**config.mk**
```make
export PLATFORM = asap7
export DESIGN_NAME = core_hazard_ctrl
export DESIGN_NICKNAME = d
export VERILOG_FILES = /design/src/rtl/core_hazard_ctrl.sv
export SDC_FILE = /design/constraint.sdc
export NUM_CORES = 1
export LEC_CHECK = 0
export BUFFER_PORTS_ARGS = -buffer_cell BUFx2_ASAP7_75t_R
export CAP_MARGIN = 10
export CORE_ASPECT_RATIO = 1.2
export CORE_MARGIN = 2
export CORE_UTILIZATION = 32
export CORNER = BC
export DETAILED_ROUTE_END_ITERATION = 10
export GPL_TIMING_DRIVEN = 0
export PLACE_DENSITY = 0.74
export REMOVE_ABC_BUFFERS = 1
export SLEW_MARGIN = 20
export SYNTH_ARGS = -nofsm -noshare
export SYNTH_HDL_FRONTEND = slang
export SYNTH_SLANG_ARGS = --single-unit
```
**constraint.sdc**
```tcl
# times in ps, capacitances in fF
create_clock -name clk -period 240 [get_ports clk]
set_clock_uncertainty 5 [all_clocks]
set_input_delay 24 -clock clk [delete_from_list [all_inputs] [get_ports clk]]
set_output_delay 24 -clock clk [all_outputs]
set_load 2 [all_outputs]
```
**src/rtl/core_hazard_ctrl.sv**
```systemverilog
// core_hazard_ctrl: pipeline sequencing controller for the i2d core.
// Generates IF/ID hold, EX bubble and ID flush from load-use hazards,
// taken branches and MAU back-pressure.
// Optional feature macro: CORE_CTRL_PERF_EN enables the stall/flush
// performance counters; without it both counter ports read as zero.
module core_hazard_ctrl #(
    parameter int LOAD_STALL  = 1,  // total stall cycles per load-use hazard (1..3)
    parameter int FLUSH_DEPTH = 2   // total flush cycles per taken branch (1..3)
) (
    input  logic        clk,
    input  logic        rst,
    input  logic [3:0]  id_rega_addr,
    input  logic [3:0]  id_regb_addr,
    input  logic        id_use_a,
    input  logic        id_use_b,
    input  logic        ex_valid,
    input  logic        ex_load,
    input  logic [3:0]  ex_dst_addr,
    input  logic        ex_branch_taken,
    input  logic        mau_busy,
    output logic        if_halt,
    output logic        id_halt,
    output logic        ex_bubble,
    output logic        flush,
    output logic [1:0]  ctrl_state,
    output logic [31:0] stall_cnt,
    output logic [31:0] flush_cnt
);

    typedef enum logic [1:0] {
        RUN     = 2'd0,
        LDSTALL = 2'd1,
        MAUWAIT = 2'd2,
        FLUSH   = 2'd3
    } state_t;

    // Remaining extra cycles loaded on entry; the entry cycle itself is
    // spent in RUN, so a stall/flush of N cycles loads N-2.
    localparam logic [1:0] LS_INIT = 2'((LOAD_STALL  > 1) ? (LOAD_STALL  - 2) : 0);
    localparam logic [1:0] FL_INIT = 2'((FLUSH_DEPTH > 1) ? (FLUSH_DEPTH - 2) : 0);

    state_t     state, state_nxt;
    logic [1:0] cnt, cnt_nxt;
    logic       haz;

    // Load-use hazard: EX load writes a register the ID instruction reads.
    assign haz = ex_valid & ex_load &
                 ((id_use_a & (id_rega_addr == ex_dst_addr)) |
                  (id_use_b & (id_regb_addr == ex_dst_addr)));

    // State and shared down-counter register.
    // NOTE: sequential state uses non-blocking (<=) so all flops update
    // together at the edge, independent of statement order.
    always_ff @(posedge clk or posedge rst) begin
        if (rst) begin
            state <= RUN;
            cnt   <= 2'd0;
        end else begin
            state <= state_nxt;
            cnt   <= cnt_nxt;
        end
    end

    // Next-state and combinational control outputs.
    // NOTE: every signal driven here gets a default first, so no path
    // through the case leaves it unassigned (that would infer a latch).
    always_comb begin
        state_nxt = state;
        cnt_nxt   = cnt;
        if_halt   = 1'b0;
        id_halt   = 1'b0;
        ex_bubble = 1'b0;
        flush     = 1'b0;
        case (state)
            RUN: begin
                if (mau_busy) begin
                    if_halt   = 1'b1;
                    id_halt   = 1'b1;
                    state_nxt = MAUWAIT;
                end else if (ex_branch_taken) begin
                    // Branch wins over a simultaneous hazard: the hazard
                    // instruction is in the shadow and gets squashed.
                    flush = 1'b1;
                    if (FLUSH_DEPTH > 1) begin
                        state_nxt = FLUSH;
                        cnt_nxt   = FL_INIT;
                    end
                end else if (haz) begin
                    if_halt   = 1'b1;
                    id_halt   = 1'b1;
                    ex_bubble = 1'b1;
                    if (LOAD_STALL > 1) begin
                        state_nxt = LDSTALL;
                        cnt_nxt   = LS_INIT;
                    end
                end
            end
            LDSTALL: begin
                if_halt   = 1'b1;
                id_halt   = 1'b1;
                ex_bubble = 1'b1;
                if (mau_busy) begin
                    // MAU stall supersedes whatever load stall remains.
                    state_nxt = MAUWAIT;
                end else if (cnt == 2'd0) begin
                    state_nxt = RUN;
                end else begin
                    cnt_nxt = cnt - 2'd1;
                end
            end
            MAUWAIT: begin
                // EX must keep its instruction, so no bubble here.
                if_halt = 1'b1;
                id_halt = 1'b1;
                if (!mau_busy) begin
                    state_nxt = RUN;
                end
            end
            FLUSH: begin
                // IF runs free to fetch from the branch target; a held
                // branch in EX is a squashed copy and is ignored.
                flush = 1'b1;
                if (mau_busy) begin
                    if_halt = 1'b1;
                    id_halt = 1'b1;
                end else if (cnt == 2'd0) begin
                    state_nxt = RUN;
                end else begin
                    cnt_nxt = cnt - 2'd1;
                end
            end
            default: begin
                state_nxt = RUN;
                cnt_nxt   = 2'd0;
            end
        endcase
    end

    assign ctrl_state = state;

`ifdef CORE_CTRL_PERF_EN
    logic [31:0] stall_q, flush_q;

    // Saturating performance counters for halt and flush cycles.
    always_ff @(posedge clk or posedge rst) begin
        if (rst) begin
            stall_q <= 32'd0;
            flush_q <= 32'd0;
        end else begin
            if (id_halt && (stall_q != 32'hFFFF_FFFF)) begin
                stall_q <= stall_q + 32'd1;
            end
            if (flush && (flush_q != 32'hFFFF_FFFF)) begin
                flush_q <= flush_q + 32'd1;
            end
        end
    end

    assign stall_cnt = stall_q;
    assign flush_cnt = flush_q;
`else
    assign stall_cnt = 32'd0;
    assign flush_cnt = 32'd0;
`endif

endmodule

```
==> impl.org, run 1 <==
** Setup path
- Startpoint type of the worst setup path :: register
- By startpoint and endpoint, the worst setup path is classified as reg -> out.
- Worst path arrival time :: 155 ps
- Reg2reg setup slack :: 105 ps
- Among all stages on the critical path, the largest delay is contributed by DFFASRHQNx1.
- Reg-to-reg critical path endpoint :: ctrl_state[1]
- Number of cells on the worst reg-to-reg path :: 3
- The worst setup path is captured at an output port.
- The worst register-to-register path begins at ctrl_state[0].
- The critical path goes through INVx1 > OR3x1 > OA21x2 > BUFx2.
- For this run, the slowest stage of the critical path takes 56 ps.
- Data required, critical path :: 211 ps
- Of all nets on the critical path, the largest fanout is 7.

** Floorplan
- From left edge to right edge, the die measures 9.19 microns.
- Initial core utilization :: 34.0%
- After floorplanning, the core was sized to cover about 30 sq um.
- The floorplan has 22 rows.
- Number of ports placed on the die boundary :: 90
- Die Area :: between 90 and 100 sq um
- Chip height :: 10.2 microns

** Timing
- Setup repair after global routing left no endpoint under its margin.
- Finish-stage setup viols :: 0
- Worst slew margin relative to its limit :: 85.9%
- Static timing analysis puts the maximum clock frequency at 5.42 GHz.
- Least-Margin Pin Slew :: 45.1 ps
- Of the available clock period, the critical path in the final layout requires between 70% and 80%.
- The final count of hold timing violations is 0.
- Setup Total Neg Slack :: 0 ps
- The final count of pins violating max slew was 0.
- Final setup slack of the worst path :: between 50 and 60 ps
- The smallest clock period supported by the final layout is computed as between 150 and 200 ps.

** Pwr
- Power after layout :: ~0.098 mW
- In this run the static leakage power is 4.77 nW.
- IR analysis of the VDD net gives a maximum drop of 0.00273 V.
- For this design the ratio of total power to cell area is 8200 nW/um^2.

** Final layout
- Nets@finish :: 164
- Antenna diode count :: 0
- Compared with the post-synthesis result, the final layout area differs by 14.9%.
- Share of final-layout standard cells stronger than drive strength 1 :: a little over a quarter

** Status
- Run status :: finished clean

** Synthesis
- Flop and latch count out of synthesis :: 4
- Synthesis warning total :: 1
- The share of the Yosys chip area taken by registers is 14.6%.
- Most area-hungry cell type in the Yosys netlist :: BUFx2
- Synth Area per Inst :: ~0.092 sq um
- Dominant cells by area after synthesis :: BUFx2 46%, DFFASRHQNx1 15%, XNOR2x2 4.6%
- Synthesis produced a netlist whose cell count is 112.
- The synthesized design devotes to its leading area cell type 45.8% of total area.
- The synthesized netlist contains 24 unique library cells.
- The synthesized netlist occupies a cell area of 10.4 sq um.

** Clock tree
- Buffers inserted to repair hold after CTS numbered 1.
- Worst-path clk slew :: about 6.8 ps
- TritonCTS built the clock tree.
- H-Tree Depth :: 1
- Root buf cell :: BUFx2
- Clock Path Buffers :: 2
- Total CTS buffers :: 3
- Post-CTS timing repair inserted 0 buffers for setup.
- Clock tree synthesis found a total of 4 sinks.
- At the later pin of the worst-skew pair, clock insertion delay measures 25 ps.
- CTS-repair resized insts :: 0

** Global route
- Largest net degree at the start of global routing :: 9
- The first global-routing pass estimated 424 microns of wire.
- Number of global-route vias before repair :: slightly below 800
- All-Layer GR Usage :: 3.64%
- Aggregate global routing overflow :: 0

** Route
- After detailed routing, the number of remaining DRC violations is 0.
- Total number of vias :: approximately 760
- The pre-antenna-repair detailed-routing pass consisted of 3 iterations.
- Once detail routing completed, the nets flagged for antenna violations numbered 0.
- Total Routed Length :: a little over 300 microns
- After detailed routing, the number of vias per cell comes to about 4.
- Average wire per cell in the routed design :: 1.63 microns
- The detailed router finished its first iteration with 4 violations.

** Placed design
- Timing analysis after detailed placement gives a worst setup slack of 58.7 ps.
- The wire-length estimate of the detail-placed layout is 291 microns.
- Weighted congestion reported at the end of routability-driven placement :: 0.462
- In this run the tool buffered the top-level ports with 25 buffer cells.

** Worst hold path
- Worst hold path type :: in -> async

** Run
- Max-cap violations in this run came to 0.
cell usage in the layout (no fill, tap or decap):
cell         instances
AND4x2               1
BUFx2               29
TIELOx1             64
XNOR2x1              2
INVx1               10
AND2x2               1
OR3x1                4
OA21x2               1
AOI22x1              1
AO22x1               1
OA222x2              1
AO21x1               3
NAND2x1              3
AND4x1               3
DFFASRHQNx1          4
AO21x2               1
AO32x1               1
TIEHIx1              4
AO22x2               1
AND3x1               1
AND5x1               1
AOI21x1              1
XNOR2x2              3
OA211x2              1
metrics by stage:
step                      util (%)  hold slack [ps]  std cells  instance area [sq um]
after detailed placement      38.1             28.5        182                   11.6
after global placement        38.1             28.4        182                   11.6
final                         39.0             8.64        186                   11.9
after CTS                     39.0             8.38        186                   11.9
after floorplan                  -             14.3        113                   8.50
after global routing          39.0             8.73        186                   11.9
how the worst max path moves through the flow:
stage,start,end,slack [ps],cells past startpoint
after floorplan,id_regb_addr[0],id_halt,89,5
after global placement,ex_dst_addr[3],id_halt,59,7
after detailed placement,ex_dst_addr[3],if_halt,59,7
after CTS,ctrl_state[1],if_halt,55,4
after global routing,ctrl_state[1],id_halt,51,4
final,ctrl_state[1],if_halt,56,4
area by class of cell:
cell class | instances | area, sq um
flip-flops and latches | 4 | 1.52
well taps | 44 | 1.28
inverters | 10 | 0.437
tie cells | 68 | 2.97
repair buffers | 26 | 1.90
fillers | 178 | 18.6
clock buffers | 3 | 0.219
multi-input cells | 31 | 3.57
cells by family (layout without fill, tap and decap cells):
logic type                Yosys count  count (layout)  synth area share [%]
buffers and inverters              75              39                  50.0
and+or+nand+nor                    14              14                  12.8
AOI/OAI and AO/OA                  12              12                  13.7
xor gates and xnor gates            5               5                  8.03
DFF                                 4               4                  14.6
other                               2              68                 0.845
power breakdown:
part           switching (mW)  leakage [nW]  total [mW]  internal (mW)
clock                 0.00937         0.130      0.0258         0.0164
combinational          0.0331          4.21      0.0522         0.0190
sequential            0.00181         0.426      0.0196         0.0178
total                  0.0443          4.77      0.0976         0.0533
state kept, by name, indices dropped and copies added (netlist names):
register and flops:
cnt 2, ctrl_state 2
per-layer routing:
metal / up-vias / global-route usage, % / routed length, microns
M7: - / 0 / 0
M3: 96 / 5.64 / 106
M4: 40 / 3.42 / 52
M2: 340 / 6.40 / 105
M5: 0 / 2.85 / 39
M1: 285 / - / -
M6: 0 / 0 / 0
cells in the mapped netlist:
cell type / number
AND2x2: 1
AND3x1: 1
AND4x1: 3
AND4x2: 1
AND5x1: 1
AO21x1: 3
AO21x2: 1
AO22x1: 1
AO22x2: 1
AO32x1: 1
AOI21x1: 1
AOI22x1: 1
BUFx2: 65
DFFASRHQNx1: 4
INVx1: 10
NAND2x1: 3
OA211x2: 1
OA21x2: 1
OA222x2: 1
OR3x1: 4
TIEHIx1: 1
TIELOx1: 1
XNOR2x1: 2
XNOR2x2: 3
worst max-delay path: cells and delay by family (launching register included):
| kind | cells | cell delay, ps |
|---|---|---|
| AOI/OAI and AO/OA | 1 | 18 |
| buffers and inverters | 2 | 33 |
| and+or+nand+nor | 1 | 23 |
| DFF | 1 | 56 |
Power figures use the tool's default switching activity.
==> run 2: changes to the inputs <==
- clock period: 240 -> 180 ps (I/O delays scaled with it)
==> run 2 against run 1 <==
Effect of this change:
- first-iteration DRC count decreased by 100%
- register-to-register slack got worse by 59 ps
- setup slack got worse by 50 ps
- power increased by 35%
- via count increased by 4.3%
- utilization increased by 0.57 points
- critical path depth unchanged
- critical path type unchanged
==> impl.org, run 2 (synthesized netlist as in run 1, its figures left out) <==
** Final layout
- The area growth from synthesis to layout is 16.6%.
- Fill cell instance count of the final layout :: 180 (+1.1%)
- Post-Layout Inst Area :: 12.1 sq um (+1.5%)
- The fraction of final layout cells sized beyond drive strength 1 came to 28.5% (+1.0 points).
- The diode insertion count for antenna repair came to 0 (unchanged).
- Share of the core filled with cells :: 39.6% (+0.57 points)
- Most frequent cells in the layout :: 64 x TIELOx1, 29 x BUFx2, 10 x INVx1
- Leading cell type in the layout, fill and taps excluded :: TIELOx1
- Nets@finish :: 166 (+1.2%)

** Setup path
- Reg-to-Reg Start :: ctrl_state[0]
- Number of cells on the worst reg-to-reg path :: 3 (unchanged)
- List of cells traversed by the critical path :: INVx1 > OR3x1 > OA21x2 > BUFx2
- Reg2reg setup slack :: 46 ps (-59 ps)
- The endpoint arrival time on the critical path is 151 ps (-4 ps).
- STA classifies the critical path endpoint as an output port.
- Maximum cell stage delay along the critical path :: 46 ps (-10 ps)
- The data required time of the worst path was 157 ps (-54 ps).
- Worst setup path start :: ctrl_state[0]
- Reg-to-reg critical path endpoint :: ctrl_state[1]
- Family with the most delay on the worst path :: flip-flops
- Count of buffering cells on the critical path with inverters included :: 2 (unchanged)
- The worst setup path is of the reg -> out kind.
- Startpoint type of the worst setup path :: register
- Slowest cell on the critical path :: DFFASRHQNx1
- Maximum net fanout on the critical path :: 8 (+1)

** Pwr
- The post-layout total power was 0.132 mW (+35%).
- Power per unit of standard cell area :: 11000 nW/um^2 (+33%)
- Maximum resistive drop on vdd :: 0.00366 V (+34%)
- Static leakage :: 4.89 nW (+2.6%)

** Floorplan
- The number of top-level pins came to 90 (unchanged).
- Initial core utilization :: 34.0% (unchanged)
- Die Area :: 94.0 sq um (unchanged)
- Horiz. Die Dim :: 9.19 microns (unchanged)
- The placeable core region was 30.5 sq um (unchanged).
- # rows :: 22 (unchanged)
- Chip height :: 10.2 microns (unchanged)

** Clock tree
- The clock latency at the later pin of the worst-skew pair came to 25 ps (about the same).
- Clock tree from TritonCTS :: built
- Root buf cell :: BUFx2
- Worst-path clk slew :: 7 ps (about the same)
- The number of buffers inserted during clock tree synthesis is 3 (unchanged).
- The buffer depth of the longest clock path was 2 (unchanged).
- The number of sinks handled by clock tree synthesis came to 4 (unchanged).
- The maximum level of the CTS H-tree came to 1 (unchanged).

** Global route
- Aggregate global routing overflow :: 0 (unchanged)
- The wire length of the first global-routing pass was 424 microns (unchanged).
- Largest net degree at the start of global routing :: 9 (unchanged)
- All-Layer GR Usage :: 3.64% (unchanged)
- Number of global-route vias before repair :: 786 (unchanged)

** Route
- M3 routed wirelength :: 109 microns (+2.8%)
- The sum of routed wire length over all layers is 307 microns (+1.3%).
- The number of nets with antenna violations after detailed routing was 0 (unchanged).
- The violation count after the first detailed-route iteration came to 0 (-4).
- M4 wire length :: 58 microns (+12%)
- First-pass iteration count of the detailed router :: 1 (-2)
- Routed M2 length :: 99 microns (-5.7%)
- The average wire per cell in the routed design came to 1.63 microns (+0.24%).
- Total number of vias :: 794 (+4.3%)
- Remaining routing DRC violations :: 0 (unchanged)
- Via density :: 4.22 (+3.2%)

** Timing
- Setup repair after global routing left no endpoint under its margin.
- Min Hold Slack :: 2.75 ps (-5.89 ps)
- Highest clock rate :: 5.75 GHz
- The worst-margin pin slew was 37.0 ps (-8.13 ps).
- Time the worst path needs with I/O delays and setup :: 174 ps
- Final clock period utilization by the worst path :: 96.7%
- Setup Total Neg Slack :: 0 ps (unchanged)
- Finish-stage setup viols :: 0 (unchanged)
- The final count of pins violating max slew was 0 (unchanged).
- Worst slew margin relative to its limit :: 88.4% (+2.5 points)
- The final count of hold timing violations is 0 (unchanged).

** Placed design
- Weighted congestion reported at the end of routability-driven placement :: 0.462 (unchanged)
- The total cell area at the placement stage is 11.6 sq um (unchanged).
- Detailed-placement wirelength estimate :: 291 microns (unchanged)
- Buffers added on ports :: 25 (unchanged)

** Worst hold path
- Worst hold path type :: in -> async

** Status
- Run status :: finished clean

** Run
- The number of max-cap violations came to 0 (unchanged).
==> run 2: worst max-delay path by stage <==
| stage | endpoint | slack (ps) | depth (start not counted) |
|---|---|---|---|
| after global routing | id_halt | 0.7 | 4 |
| final | if_halt | 6 | 4 |
| after detailed placement | if_halt | 11 | 7 |
| after global placement | id_halt | 11 | 7 |
| after CTS | if_halt | 1 | 4 |
| after floorplan | id_halt | 38 | 3 |
==> run 2: report_power, final <==
part	switching, mW	leakage, nW	internal, mW
combinational	0.0456	4.34	0.0271
clock	0.0124	0.130	0.0219
sequential	0.00151	0.426	0.0238
total	0.0595	4.89	0.0727
==> run 2: routing by layer <==
layer / part of all wire (%) / up-vias / GRT usage [%]
M1: - / 289 / -
M2: 32 / 367 / 6.40
M3: 36 / 98 / 5.64
M4: 19 / 40 / 3.42
M5: 13 / 0 / 2.85
M6: 0 / 0 / 0
M7: 0 / - / 0
==> run 2: timing repair <==
item / 4_1_cts / 5_1_grt
setup endpoints to repair: 0 / 2
hold buffers: 1 / 0
hold endpoints to repair: 4 / 0
resized for setup: 0 / 0
setup buffers: 0 / 2
==> run 2: worst reg2reg max path: stages, from the launching register on <==
cell and delay, ps:
DFFASRHQNx1 46, INVx1 22, OA211x2 35, OR3x1 21
==> run 2: area by class of cell <==
cell class	count	area [sq um]	share of cell area [%]
Tap cell	44	1.28	10.6
Inverter	10	0.437	3.62
Tie cell	68	2.97	24.6
Timing Repair Buffer	28	2.07	17.1
Clock buffer	3	0.219	1.81
Sequential cell	4	1.52	12.6
Multi-Input combinational cell	31	3.57	29.6
==> run 2: stage by stage <==
step	setup slack, ps	std cells
global placement	10.7	182
global route	0.660	188
finish	5.95	188
CTS	1.21	186
floorplan	38.3	113
detailed placement	10.7	182
==> run 3: changes to the inputs <==
- CELL_PAD_IN_SITES_DETAIL_PLACEMENT: default -> 1
- CELL_PAD_IN_SITES_GLOBAL_PLACEMENT: default -> 1
- CORE_UTILIZATION: 32 -> 23
- PLACE_DENSITY: 0.74 -> default
- PLACE_DENSITY_LB_ADDON: default -> 0.1
==> run 3 against run 2 <==
Effect of this change:
- combinational power up 0.7%
- sequential share of layout area down 0.25 points
- critical path type unchanged
- non-clock buffer count unchanged
- via count fell by 1.3%
- routed wire length is 11% higher
- fmax rose by 2.5%
- final area is 2.1% higher
- clock power increased by 1%
- largest power group unchanged
- global-route usage decreased by 0.23 points
- sequential power up 2%
==> impl.org, run 3 (synthesized netlist as in run 1, its figures left out) <==
** Worst hold path
- In this run the worst hold path is classified as in -> async.

** Timing
- Finish-stage setup viols :: 0 (unchanged)
- The relative max-transition margin came to 90.2% (+1.8 points).
- Least-Margin Pin Slew :: 31.3 ps (-5.68 ps)
- The part of the cycle the worst path needs came to 94.3% (-2.4 points).
- The final critical delay including setup and external delays was 170 ps (-4.24 ps).
- The final count of pins violating max slew was 0 (unchanged).
- The achievable clock frequency is 5.89 GHz (+2.5%).
- The final setup TNS came to 0 ps (unchanged).
- Setup repair after global routing missed its margin :: no
- The final count of hold timing violations was 0 (unchanged).

** Placed design
- Buffers added on ports :: 25 (unchanged)
- The final HPWL from detailed placement was 326 microns (+12%).
- The placer congestion estimate is 0.510 (+10%).
- The total cell area at the placement stage was 11.8 sq um (+2.0%).

** Route
- The average wire per cell in the routed design was 1.74 microns (+6.9%).
- The total vias in the final route came to 784 (-1.3%).
- The sum of routed wire length over all layers came to 342 microns (+11%).
- First-pass iteration count of the detailed router :: 3 (+2)
- Number of antenna-violating nets in the routed design :: 0 (unchanged)
- The ratio of routed vias to standard cells came to 4.00 (-5.3%).
- Violation count after the first detailed-route iteration :: 7 (+7)
- Remaining routing DRC violations :: 0 (unchanged)

** Global route
- Aggregate global routing overflow :: 0 (unchanged)
- Largest net degree at the start of global routing :: 9 (unchanged)
- Number of global-route vias before repair :: 836 (+6.4%)
- The combined global-route utilization of all metal layers came to 3.40% (-0.23 points).
- The wire length of the first global-routing pass came to 481 microns (+13%).

** Floorplan
- The die height was 11.3 microns (+11%).
- The overall die width was 10.1 microns (+10%).
- Initial core utilization :: 24.4% (-9.6 points)
- Die Area :: 115 sq um (+22%)
- Number of ports placed on the die boundary :: 90 (unchanged)
- The site row count is 26 (+18%).
- The placeable core region is 42.5 sq um (+39%).

** Final layout
- Area overhead of the layout relative to synthesis :: 19.0%
- Nets@finish :: 166 (unchanged)
- The design area was 12.3 sq um (+2.1%).
- Most frequent cells in the layout :: 64 x TIELOx1, 29 x BUFx2, 9 x INVx1
- Share of final-layout standard cells stronger than drive strength 1 :: 29.2% (+0.69 points)
- Share of the core filled with cells :: 29.0% (-11 points)
- Leaving out fill and tap cells, the most frequent cell in the layout is TIELOx1.
- Antenna diode count :: 0 (unchanged)

** Pwr
- The leakage component of the power is 4.91 nW (+0.31%).
- The power per cell area came to 10800 nW/um^2 (-1.0%).
- The post-layout total power came to 0.134 mW (+1.0%).
- Maximum resistive drop on vdd :: 0.000966 V (-74%)

** Setup path
- Reg-to-reg critical path endpoint :: ctrl_state[1]
- The register-to-register path setup slack is 53 ps (+7 ps).
- The worst reg2reg path depth is 3 (unchanged).
- Sort of element at the end of the critical path :: output port
- The endpoint arrival time on the critical path was 147 ps (-4 ps).
- Startpoint type of the worst setup path :: register
- The startpoint identified for the worst register-to-register timing path is ctrl_state[0].
- The critical path is of the reg -> out type.
- The data required time of the worst path is 157 ps (about the same).
- The peak fanout along the critical path was 8 (unchanged).

** Clock tree
- Total CTS buffers :: 3 (unchanged)
- Total number of clock tree sinks :: 4 (unchanged)
- Clock tree from TritonCTS :: built
- The clock slew seen by the registers of the worst setup and hold paths came to 7 ps (about the same).
- The buffer depth of the longest clock path is 2 (unchanged).
- The maximum level of the CTS H-tree came to 1 (unchanged).
- The tree is rooted in a BUFx2.
- The clock latency at the later pin of the worst-skew pair came to 25 ps (about the same).

** Run
- The number of max-cap violations is 0 (unchanged).

** Status
- The run finished with clean final reports.
[run 3: cell type report]
| cell class | instances | area, sq um |
|---|---|---|
| clock buffers | 3 | 0.219 |
| fillers | 308 | 30.1 |
| inverters | 10 | 0.452 |
| multi-input cells | 31 | 3.57 |
| flip-flops and latches | 4 | 1.52 |
| well taps | 52 | 1.52 |
| tie cells | 68 | 2.97 |
| repair buffers | 28 | 2.07 |
[run 3: what timing repair did]
action | 4_1_cts | 5_1_grt
gates resized for setup | 0 | 1
endpoints found under the setup margin | 2 | 2
setup buffers | 2 | 0
hold buffers | 1 | 0
endpoints found under the hold margin | 4 | 0
[run 3: worst max-delay path by stage]
stage	cells past startpoint	end	start	slack, ps
2_1_floorplan	3	id_halt	ctrl_state[1]	38
3_3_place_gp	7	id_halt	ex_dst_addr[3]	10
3_5_place_dp	7	if_halt	ex_dst_addr[3]	9
4_1_cts	4	if_halt	ctrl_state[0]	3
5_1_grt	4	if_halt	ctrl_state[0]	6
6_report	4	if_halt	ctrl_state[0]	10
[run 3: power by group]
| group | switching [mW] | internal, mW | total (mW) | leakage (nW) |
|---|---|---|---|---|
| clock network | 0.0128 | 0.0219 | 0.0346 | 0.130 |
| registers | 0.00191 | 0.0238 | 0.0257 | 0.426 |
| logic | 0.0461 | 0.0271 | 0.0732 | 4.35 |
| total | 0.0608 | 0.0728 | 0.134 | 4.91 |
[run 3: layer usage]
layer / wire (microns) / up-vias / GRT usage (%)
M1: - / 288 / -
M2: 101 / 335 / 5.35
M3: 122 / 109 / 5.82
M4: 58 / 52 / 2.87
M5: 60 / 0 / 3.06
M6: 0 / 0 / 0
M7: 0 / - / 0
[run 3: stage by stage]
| step | std cells | worst slack (ps) | hold WS, ps |
|---|---|---|---|
| floorplan | 113 | 38.3 | 8.26 |
| global placement | 190 | 10.1 | 22.4 |
| detailed placement | 190 | 9.43 | 22.4 |
| CTS | 196 | 2.58 | 2.16 |
| global route | 196 | 5.58 | 3.44 |
| finish | 196 | 10.2 | 2.48 |
[run 3: worst max-delay path: stages (launching register included)]
cell and delay, ps:
DFFASRHQNx1 49, INVx2 16, OR3x1 23, OA21x2 18, BUFx2 16
